--- config.mk ---
export PLATFORM = asap7
export DESIGN_NAME = avalon_lsu_host_flat
export DESIGN_NICKNAME = d
export VERILOG_FILES = /design/src/rtl/avalon_lsu_host_if.sv /design/src/rtl/avalon_lsu_host.sv /design/src/flat_wrapper.sv
export SDC_FILE = /design/constraint.sdc
export NUM_CORES = 1
export LEC_CHECK = 0
export BUFFER_PORTS_ARGS = -buffer_cell BUFx3_ASAP7_75t_R
export CORE_MARGIN = 1.5
export CORE_UTILIZATION = 45
export CORNER = TC
export CTS_BUF_LIST = BUFx16f_ASAP7_75t_R
export CTS_CLUSTER_DIAMETER = 8
export DETAILED_ROUTE_END_ITERATION = 8
export PLACE_DENSITY = 0.72
export SLEW_MARGIN = 0
export SYNTH_ARGS = -nofsm -noshare
export SYNTH_HDL_FRONTEND = slang
export SYNTH_SLANG_ARGS = --single-unit
--- constraint.sdc ---
# times in ps, capacitances in fF
create_clock -name clk -period 350 [get_ports clk]
set_input_delay 35 -clock clk [delete_from_list [all_inputs] [get_ports clk]]
set_output_delay 35 -clock clk [all_outputs]
set_load 2 [all_outputs]
--- src/rtl/avalon_lsu_host_if.sv ---
// Avalon-MM read/write port shared by the load/store host and its agents.
interface AvalonMmRw;
   logic [31:0] address;
   logic [3:0]  byteenable;
   logic        read;
   logic        write;
   logic [31:0] host_to_agent;
   logic [31:0] agent_to_host;
   logic        waitrequest;
   logic        readdatavalid;

   modport Host (
      output address, byteenable, read, write, host_to_agent,
      input  agent_to_host, waitrequest, readdatavalid
   );

   modport Agent (
      input  address, byteenable, read, write, host_to_agent,
      output agent_to_host, waitrequest, readdatavalid
   );
endinterface

--- src/rtl/avalon_lsu_host.sv ---
// Avalon-MM load/store host: one core request at a time becomes one bus
// transaction; store data is lane-shifted, load data is lane-selected and
// sign/zero-extended. Misaligned or illegal-size requests never reach the bus.
module avalon_lsu_host #(
   parameter int unsigned TIMEOUT = 16
) (
   input  logic        clk,
   input  logic        reset_n,
   input  logic        req_valid,
   output logic        req_ready,
   input  logic        req_write,
   input  logic [31:0] req_addr,
   input  logic [1:0]  req_size,
   input  logic        req_unsigned,
   input  logic [31:0] req_wdata,
   output logic        rsp_valid,
   output logic [31:0] rsp_rdata,
   output logic        rsp_error,
   AvalonMmRw.Host     bus
);

   // The counter holds completed WAIT cycles; the timeout fires on the edge
   // that completes the TIMEOUT-th one, i.e. when it equals TIMEOUT-1.
   localparam int unsigned CW = (TIMEOUT < 2) ? 1 : $clog2(TIMEOUT);
   localparam logic [CW-1:0] TMO_LAST = CW'((TIMEOUT == 0) ? 0 : TIMEOUT - 1);

   typedef enum logic [1:0] {IDLE, CMD, WAIT} state_t;

   state_t      state, state_next;

   // Latched request attributes needed after the bus command is issued.
   logic        is_write_q;
   logic [1:0]  size_q;
   logic        unsigned_q;
   logic [1:0]  lane_q;

   // Registered bus command fields.
   logic [31:0] cmd_address;
   logic [3:0]  cmd_byteenable;
   logic        cmd_read;
   logic        cmd_write;
   logic [31:0] cmd_wdata;

   logic [CW-1:0] tmo_cnt;

   logic        illegal;
   logic [3:0]  size_mask;
   logic        accept_ok, accept_err, cmd_done, load_done, load_timeout;
   logic [7:0]  byte_lane;
   logic [15:0] half_lane;
   logic [31:0] load_data;

   assign req_ready          = (state == IDLE);
   assign bus.address        = cmd_address;
   assign bus.byteenable     = cmd_byteenable;
   assign bus.read           = cmd_read;
   assign bus.write          = cmd_write;
   assign bus.host_to_agent  = cmd_wdata;

   // Request legality and byte-lane mask for the incoming request.
   always_comb begin
      // NOTE: every combinational output gets a default first so no path
      // leaves it unassigned and a latch is never inferred.
      size_mask = 4'b1111;
      illegal   = 1'b0;
      case (req_size)
         2'd0: size_mask = 4'b0001;
         2'd1: begin
            size_mask = 4'b0011;
            illegal   = req_addr[0];
         end
         2'd2: illegal = (req_addr[1:0] != 2'b00);
         default: illegal = 1'b1;
      endcase
   end

   // State register.
   always_ff @(posedge clk) begin
      // NOTE: sequential state uses non-blocking assignments so every
      // register samples pre-edge values regardless of statement order.
      if (!reset_n) state <= IDLE;
      else          state <= state_next;
   end

   // Next-state logic and single-cycle control strobes.
   always_comb begin
      state_next   = state;
      accept_ok    = 1'b0;
      accept_err   = 1'b0;
      cmd_done     = 1'b0;
      load_done    = 1'b0;
      load_timeout = 1'b0;
      case (state)
         IDLE: begin
            if (req_valid) begin
               if (illegal) begin
                  accept_err = 1'b1;
               end else begin
                  accept_ok  = 1'b1;
                  state_next = CMD;
               end
            end
         end
         CMD: begin
            if (!bus.waitrequest) begin
               cmd_done   = 1'b1;
               state_next = is_write_q ? IDLE : WAIT;
            end
         end
         WAIT: begin
            if (bus.readdatavalid) begin
               load_done  = 1'b1;
               state_next = IDLE;
            end else if ((TIMEOUT != 0) && (tmo_cnt == TMO_LAST)) begin
               load_timeout = 1'b1;
               state_next   = IDLE;
            end
         end
         default: state_next = IDLE;
      endcase
   end

   // Lane selection and extension of returned load data.
   always_comb begin
      byte_lane = bus.agent_to_host[7:0];
      case (lane_q)
         2'd1:    byte_lane = bus.agent_to_host[15:8];
         2'd2:    byte_lane = bus.agent_to_host[23:16];
         2'd3:    byte_lane = bus.agent_to_host[31:24];
         default: byte_lane = bus.agent_to_host[7:0];
      endcase
      half_lane = lane_q[1] ? bus.agent_to_host[31:16] : bus.agent_to_host[15:0];
      case (size_q)
         2'd0:    load_data = {{24{~unsigned_q & byte_lane[7]}}, byte_lane};
         2'd1:    load_data = {{16{~unsigned_q & half_lane[15]}}, half_lane};
         default: load_data = bus.agent_to_host;
      endcase
   end

   // Request capture, bus command registers, timeout counter and response.
   always_ff @(posedge clk) begin
      if (!reset_n) begin
         is_write_q     <= 1'b0;
         size_q         <= 2'd0;
         unsigned_q     <= 1'b0;
         lane_q         <= 2'd0;
         cmd_address    <= 32'h0;
         cmd_byteenable <= 4'h0;
         cmd_read       <= 1'b0;
         cmd_write      <= 1'b0;
         cmd_wdata      <= 32'h0;
         tmo_cnt        <= '0;
         rsp_valid      <= 1'b0;
         rsp_error      <= 1'b0;
         rsp_rdata      <= 32'h0;
      end else begin
         rsp_valid <= 1'b0;

         if (accept_ok) begin
            is_write_q     <= req_write;
            size_q         <= req_size;
            unsigned_q     <= req_unsigned;
            lane_q         <= req_addr[1:0];
            cmd_address    <= {req_addr[31:2], 2'b00};
            cmd_byteenable <= size_mask << req_addr[1:0];
            cmd_wdata      <= req_wdata << {req_addr[1:0], 3'b000};
            cmd_read       <= ~req_write;
            cmd_write      <= req_write;
         end

         if (accept_err) begin
            rsp_valid <= 1'b1;
            rsp_error <= 1'b1;
            rsp_rdata <= 32'h0;
         end

         if (cmd_done) begin
            cmd_read  <= 1'b0;
            cmd_write <= 1'b0;
            tmo_cnt   <= '0;
            if (is_write_q) begin
               rsp_valid <= 1'b1;
               rsp_error <= 1'b0;
               rsp_rdata <= 32'h0;
            end
         end

         if ((state == WAIT) && !load_done && !load_timeout)
            tmo_cnt <= tmo_cnt + CW'(1);

         if (load_done) begin
            rsp_valid <= 1'b1;
            rsp_error <= 1'b0;
            rsp_rdata <= load_data;
         end

         if (load_timeout) begin
            rsp_valid <= 1'b1;
            rsp_error <= 1'b1;
            rsp_rdata <= 32'h0;
         end
      end
   end

endmodule

--- src/flat_wrapper.sv ---
// flat-port wrapper written by rule: the top's interface ports become plain ports
module avalon_lsu_host_flat 
#(
   parameter int unsigned TIMEOUT = 16
)
  (clk, reset_n, req_valid, req_ready, req_write, req_addr, req_size, req_unsigned, req_wdata, rsp_valid, rsp_rdata, rsp_error, bus_address, bus_byteenable, bus_read, bus_write, bus_host_to_agent, bus_agent_to_host, bus_waitrequest, bus_readdatavalid);
  AvalonMmRw bus_i ();
  input  logic clk;
  input  logic reset_n;
  input  logic req_valid;
  output logic req_ready;
  input  logic req_write;
  input  logic [31:0] req_addr;
  input  logic [1:0] req_size;
  input  logic req_unsigned;
  input  logic [31:0] req_wdata;
  output logic rsp_valid;
  output logic [31:0] rsp_rdata;
  output logic rsp_error;
  output wire logic [$bits(bus_i.address)-1:0] bus_address;
  output wire logic [$bits(bus_i.byteenable)-1:0] bus_byteenable;
  output wire logic [$bits(bus_i.read)-1:0] bus_read;
  output wire logic [$bits(bus_i.write)-1:0] bus_write;
  output wire logic [$bits(bus_i.host_to_agent)-1:0] bus_host_to_agent;
  input wire logic [$bits(bus_i.agent_to_host)-1:0] bus_agent_to_host;
  input wire logic [$bits(bus_i.waitrequest)-1:0] bus_waitrequest;
  input wire logic [$bits(bus_i.readdatavalid)-1:0] bus_readdatavalid;
  assign bus_address = bus_i.address;
  assign bus_byteenable = bus_i.byteenable;
  assign bus_read = bus_i.read;
  assign bus_write = bus_i.write;
  assign bus_host_to_agent = bus_i.host_to_agent;
  assign bus_i.agent_to_host = bus_agent_to_host;
  assign bus_i.waitrequest = bus_waitrequest;
  assign bus_i.readdatavalid = bus_readdatavalid;
  avalon_lsu_host #(.TIMEOUT(TIMEOUT)) u_core (.clk(clk), .reset_n(reset_n), .req_valid(req_valid), .req_ready(req_ready), .req_write(req_write), .req_addr(req_addr), .req_size(req_size), .req_unsigned(req_unsigned), .req_wdata(req_wdata), .rsp_valid(rsp_valid), .rsp_rdata(rsp_rdata), .rsp_error(rsp_error), .bus(bus_i));
endmodule
==> reports/metrics.yaml, run 1 <==
setup_viol: 0
period_needed_ps: 293
finClkSkew_ps: 9.28
dpl.hpwl_um: 1670
wl_per_cell_um: 2.16
arrival_ps: 344
postCtsHoldBufs: 0
drive_above_1_share_pct: 47.1
hold_path_startpoint: "req_addr[14]"
boundaryPins: 210
routed_wirelength_um: 2220
grt_pass1_wl_um: 3420
grt_max_degree: 87
gp_congestion: 0.557
n_fill_cell: 997
yosysUniqueCellTypes: 26
final.setup.tns_ps: 0
syn_to_final_growth_pct: 28.0
r2r_start: "u_core.tmo_cnt[1]"
power_density_nw_per_um2: 11200
placementRows: 51
total_power_uw: 1240
hp-class: "input port to register"
worst_r2r_endpoint: "u_core.rsp_rdata[31]"
cts_buffer_depth: 2
holdPathStages: 2
gr-total-overflow: 0
ys_warn_count: 1
postLayoutCellArea_um2: 111
start_util_pct: 45.5
cts_tree: "done"
reg2reg_setup_slack_ps: 57
postRouteAntennaNets: 0
clock_latency_ps: 62
cts.sinks: 114
portBuffers: 207
dr.pass1.iters: 4
insertedDiodeCount: 0
finalHoldViolations: 0
drc: 0
avgSynthCellArea_um2: 0.120
cts_buffers: 17
grt_usage_pct: 9.29
outcome: "finished, final reports clean"
die_h_um: 16.9
viasPerCell: 7.01
synth_ff_type: "DFFHQNx1"
endpoint_kind: "register"
relSlewSlack_pct: 61.2
place_area_um2: 105
worstPathMaxFanout: 26
ff_latch_area_um2: 33.2
clkTransAtPathRegs_ps: 11
drt_iter0_markers: 163
ir_drop_uv: 5460
total_leakage_power_uw: 0.112
drv_cap: 0
synth-seq-cells: 114
rsz0062_at_grt: "no"
worst_pin_slew_ps: 124
cts_setup_buffers: 0
ff2ff_path_depth: 6
crit_type: "register to register"
cp-start-kind: "register"
fin_nets: 1016
clock.fmax_mhz: 3410
post_cts_resized: 0
synth_seq_area_share_pct: 38.2
die-area_um2: 286
htree_levels: 4
vias: 7192
die_w_um: 16.9
crit_required_ps: 401
core-area_um2: 191
grt_pass1_vias: 6671
synthArstFlopShare_pct: 0
whs_endpoint: "u_core.bus.address[14]"
slew_viol_final: 0
synth_area_um2: 86.9
syn_inst: 727
multi_input_comb_area_um2: 42.4
post-route-period-util_pct: 83.8
cts_root_buf: "BUFx16f"
[state kept, by name, indices dropped and copies added (netlist names)]
signal,flops
u_core.bus.read,1
u_core.is_write_q,1
u_core.tmo_cnt,4
u_core.rsp_valid,1
u_core.bus.address,30
u_core.state,2
u_core.lane_q,2
u_core.rsp_rdata,32
u_core.size_q,2
u_core.rsp_error,1
u_core.bus.byteenable,4
u_core.unsigned_q,1
u_core.bus.host_to_agent,32
u_core.bus.write,1
[through the flow]
step                      cells  util, %  hold WS [ps]  setup slack (ps)
after floorplan             728        -          45.8              68.7
after global placement      994     54.8          51.8              63.1
after detailed placement    994     54.8          52.3              61.5
after CTS                  1026     58.2          1.63              57.1
after global routing       1026     58.2          1.70              47.8
final                      1026     58.2          2.98              56.8
[power by group]
part,leakage [uW],switching [uW],internal (uW),total (uW)
sequential,0.0253,9.07,422,431
clock,0.0100,191,360,551
combinational,0.0768,125,137,262
total,0.112,325,919,1240
[worst max-delay path, stage by stage, from the launching register on]
cell and delay (ps):
DFFHQNx1 59, OR4x1 50, OR4x1 51, NAND2x2 31, OR2x2 30, BUFx6f 35
OAI22x1 21
[Yosys cell counts (6+ instances only)]
master | number | share of area, %
INVx1 | 141 | 7.1
OR2x2 | 10 | 1.0
OA21x2 | 24 | 2.8
AO21x1 | 87 | 8.8
OA211x2 | 86 | 12
AND3x1 | 30 | 3.0
OAI22x1 | 26 | 4.4
AOI22x1 | 9 | 1.5
OR4x1 | 8 | 0.94
AND2x2 | 60 | 6.0
AOI21x1 | 8 | 1.1
AO221x1 | 8 | 1.3
BUFx2 | 53 | 4.4
OAI21x1 | 6 | 0.80
AO32x1 | 12 | 1.6
NAND2x1 | 23 | 2.3
DFFHQNx1 | 114 | 38
[logic make-up after synthesis]
group                  count (synthesis)  share of synthesized area [%]
other                                  1                         0.0503
AO/OA/AOI/OAI                        266                           33.8
flip-flops                           114                           38.2
AND/OR/NAND/NOR                      146                           15.0
buffers and inverters                200                           12.9
[routing by layer]
metal	part of all wire [%]	wire length, um	global-route usage [%]
M7	0	0	0
M6	0	0	0
M5	6.4	141	3.98
M4	11	249	4.76
M3	45	998	17.0
M2	37	830	20.0
[layout make-up]
cell class	count	area share, %
clock buffers	18	5.19
clock inverters	14	0.773
inverters	141	5.54
multi-input cells	412	38.1
flip-flops and latches	114	29.9
well taps	102	2.67
tie cells	2	0.0786
repair buffers	223	17.7
[layout by cell type (no fill, tap or decap), types with 2 or more instances in the layout]
cell type  synthesis  final
AND2x2            60     60
AND3x1            30     30
AND4x1             5      5
AO21x1            87     87
AO221x1            8      8
AO32x1            12     12
AOI21x1            8      8
AOI22x1            9      9
BUFx16f            0     18
BUFx3              0    219
BUFx6f             2      4
DFFHQNx1         114    114
INVx1            141    143
INVx2              0      7
INVx3              0      5
NAND2x1           23     23
NOR2x1             3      3
OA211x2           86     86
OA21x2            24     24
OAI21x1            6      6
OAI22x1           26     26
OR2x2             10     10
OR3x1              5      5
OR4x1              8      8
TIELOx1            1      2
[how the worst max path moves through the flow]
stage | from | to | slack, ps
2_1_floorplan | u_core.state[0] | u_core.rsp_rdata[6] | 69
3_3_place_gp | u_core.state[0] | u_core.rsp_rdata[23] | 63
3_5_place_dp | u_core.state[0] | u_core.rsp_rdata[23] | 62
4_1_cts | u_core.tmo_cnt[1] | u_core.rsp_rdata[24] | 57
5_1_grt | u_core.state[1] | u_core.rsp_rdata[17] | 48
6_report | u_core.tmo_cnt[1] | u_core.rsp_rdata[31] | 57
(Power assumes the default switching activity.)
==> run 2: changes to the inputs <==
--- a/config.mk
+++ b/config.mk
@@ -12,7 +12,7 @@
 export CTS_BUF_LIST = BUFx16f_ASAP7_75t_R
 export CTS_CLUSTER_DIAMETER = 8
 export DETAILED_ROUTE_END_ITERATION = 8
-export PLACE_DENSITY = 0.72
+export PLACE_DENSITY = 0.75
 export SLEW_MARGIN = 0
 export SYNTH_ARGS = -nofsm -noshare
 export SYNTH_HDL_FRONTEND = slang
==> constraint.sdc (replaced) <==
# times in ps, capacitances in fF
create_clock -name clk -period 265 [get_ports clk]
set_input_delay 26.5 -clock clk [delete_from_list [all_inputs] [get_ports clk]]
set_output_delay 26.5 -clock clk [all_outputs]
set_load 2 [all_outputs]
==> run 2 against run 1 <==
Highest routed layer unchanged. Largest cell class unchanged. Non-clock buffer count up 52. Clock power up 49%. Cell area up 4.9%. Clock skew down 4.2 ps. Global-route usage about the same. Largest power group unchanged. First-iteration DRC count up 9.2%. Total power up 41%. Worst setup slack worse by 49 ps. Sequential share of layout area down 1.4 points. Maximum frequency up 14%. Routed wire length about the same. Utilization up 2.9 points.
==> reports/metrics.yaml, run 2 (same netlist as run 1, synthesis figures left out) <==
hp-class: "input port to register"  # unchanged
die_w_um: 16.9  # unchanged
dpl.hpwl_um: 1670  # about the same
top_usage_layer: "M2"  # unchanged
total_leakage_power_uw: 0.119  # was 0.112 uW
start_util_pct: 45.5  # unchanged
final_cell_mix: "BUFx3, INVx1, DFFHQNx1"  # unchanged
die_h_um: 16.9  # unchanged
cts_buffer_depth: 2  # unchanged
cts_tree: "done"  # unchanged
drt_iter0_markers: 178  # was 163
drc: 0  # unchanged
core-area_um2: 191  # unchanged
clock.fmax_mhz: 3880  # was 3410 MHz
grt_usage_pct: 9.30  # was 9.29%
boundaryPins: 210  # unchanged
worstPathCellList: "INVx1 > AO21x1 > NAND2x1 > OA211x2 > OAI22x1"  # was OR4x1 > OR4x1 > NAND2x2 > OR2x2 > BUFx6f > OAI22x1
relSlewSlack_pct: 69.3  # was 61.2%
post_cts_resized: 0  # unchanged
viasPerCell: 6.93  # was 7.01
setup_viol: 0  # unchanged
total_power_uw: 1750  # was 1240 uW
grt_use_m4_pct: 4.76  # unchanged
gp_congestion: 0.567  # was 0.557
outcome: "finished, final reports clean"  # unchanged
grtUsagem2_pct: 20.4  # was 20.0%
period_needed_ps: 257  # was 293 ps
arrival_ps: 298  # was 344 ps
worstPathMaxFanout: 16  # was 26
gr-total-overflow: 0  # unchanged
cts_buffers: 17  # unchanged
grt_pass1_wl_um: 3450  # was 3420 um
max_stage_delay_ps: 64  # was 59 ps
die-area_um2: 286  # unchanged
htree_levels: 4  # unchanged
vias: 7469  # was 7192
finalHoldViolations: 0  # unchanged
slew_viol_final: 0  # unchanged
ir_drop_uv: 5330  # was 5460 uV
gr-usage-m3_pct: 17.2  # was 17.0%
clock_latency_ps: 59  # was 62 ps
grt_max_degree: 45  # was 87
drv_cap: 0  # unchanged
syn_to_final_growth_pct: 34.3  # was 28.0%
fin_nets: 1068  # was 1016
post-route-period-util_pct: 97.2  # was 83.8%
cp-start-kind: "register"  # unchanged
cts.sinks: 114  # unchanged
wl_per_cell_um: 2.06  # was 2.16 um
dr.pass1.iters: 4  # unchanged
endpoint_kind: "register"  # unchanged
clkTransAtPathRegs_ps: 11  # about the same
rsz0062_at_grt: "no"  # unchanged
power_density_nw_per_um2: 15000  # was 11200 nW/um^2
routed_wirelength_um: 2220  # about the same
grt_pass1_vias: 6923  # was 6671
placementRows: 51  # unchanged
portBuffers: 207  # unchanged
crit_required_ps: 306  # was 401 ps
post-route-util_pct: 61.1  # was 58.2%
drive_above_1_share_pct: 50.0  # was 47.1%
worst_pin_slew_ps: 98.3  # was 124 ps
cts_root_buf: "BUFx16f"  # unchanged
postRouteAntennaNets: 0  # unchanged
crit_type: "register to register"  # unchanged
finClkSkew_ps: 5.10  # was 9.28 ps
layout_commonest_cell: "BUFx3"  # unchanged
insertedDiodeCount: 0  # unchanged
cp_slowest_cell: "DFFHQNx1"  # unchanged
==> run 2: cell types whose count changed in the layout (fill, tap and decap cells not counted), sizes merged <==
cell	previous run	this run
BUF	241	295
CKINVDC	0	1
INV	155	152
==> run 2: cell type report <==
cell class	instances	area (um^2)
repair buffers	275	24.2
clock inverters	12	1.30
flip-flops and latches	114	33.2
inverters	141	6.17
clock buffers	20	6.42
well taps	102	2.97
fillers	987	74.3
multi-input cells	412	42.4
tie cells	2	0.0875
==> run 2: metrics by stage <==
stage                     cells  hold slack (ps)  TNS, ps  area, um^2  setup WS [ps]
final                      1078             3.65        0         117           7.55
after global routing       1078             1.31        0         117          0.663
after global placement     1012             51.9        0         107           14.8
after CTS                  1077             1.41        0         117           7.67
after floorplan             728             37.3     -316        87.0          -16.3
after detailed placement   1012             52.3        0         107           13.4
==> run 2: final timing paths <==
path	startpoint	endpoint	slack, ps	cells after the start
min reg2reg	u_core.rsp_rdata[15]	u_core.rsp_rdata[15]	52	1
max	u_core.lane_q[1]	u_core.rsp_rdata[30]	8	5
max reg2reg	u_core.lane_q[1]	u_core.rsp_rdata[30]	8	5
min	req_size[1]	u_core.size_q[1]	4	2
==> run 2: layer usage <==
layer | vias to the layer above | wire [um]
M6 | 0 | 0
M5 | 0 | 118
M2 | 3929 | 841
M3 | 469 | 997
M7 | - | 0
M1 | 2950 | -
M4 | 121 | 263
==> run 2: where the power goes <==
group | total [uW] | internal (uW) | leakage [uW] | switching, uW
Combinational | 368 | 196 | 0.0826 | 173
Clock | 819 | 537 | 0.0115 | 282
Sequential | 567 | 556 | 0.0253 | 10.5
==> run 2: what timing repair did <==
| action | CTS | global route |
|---|---|---|
| setup buffers | 0 | 1 |
| endpoints found under the hold margin | 37 | 0 |
| setup endpoints to repair | 0 | 16 |
| hold buffers | 33 | 0 |
==> run 2: critical path: cells and delay by family (launching register included) <==
family,cells,cell delay [ps]
buffers and inverters,1,29
and+or+nand+nor,1,37
AOI/OAI and AO/OA,3,108
DFF,1,64
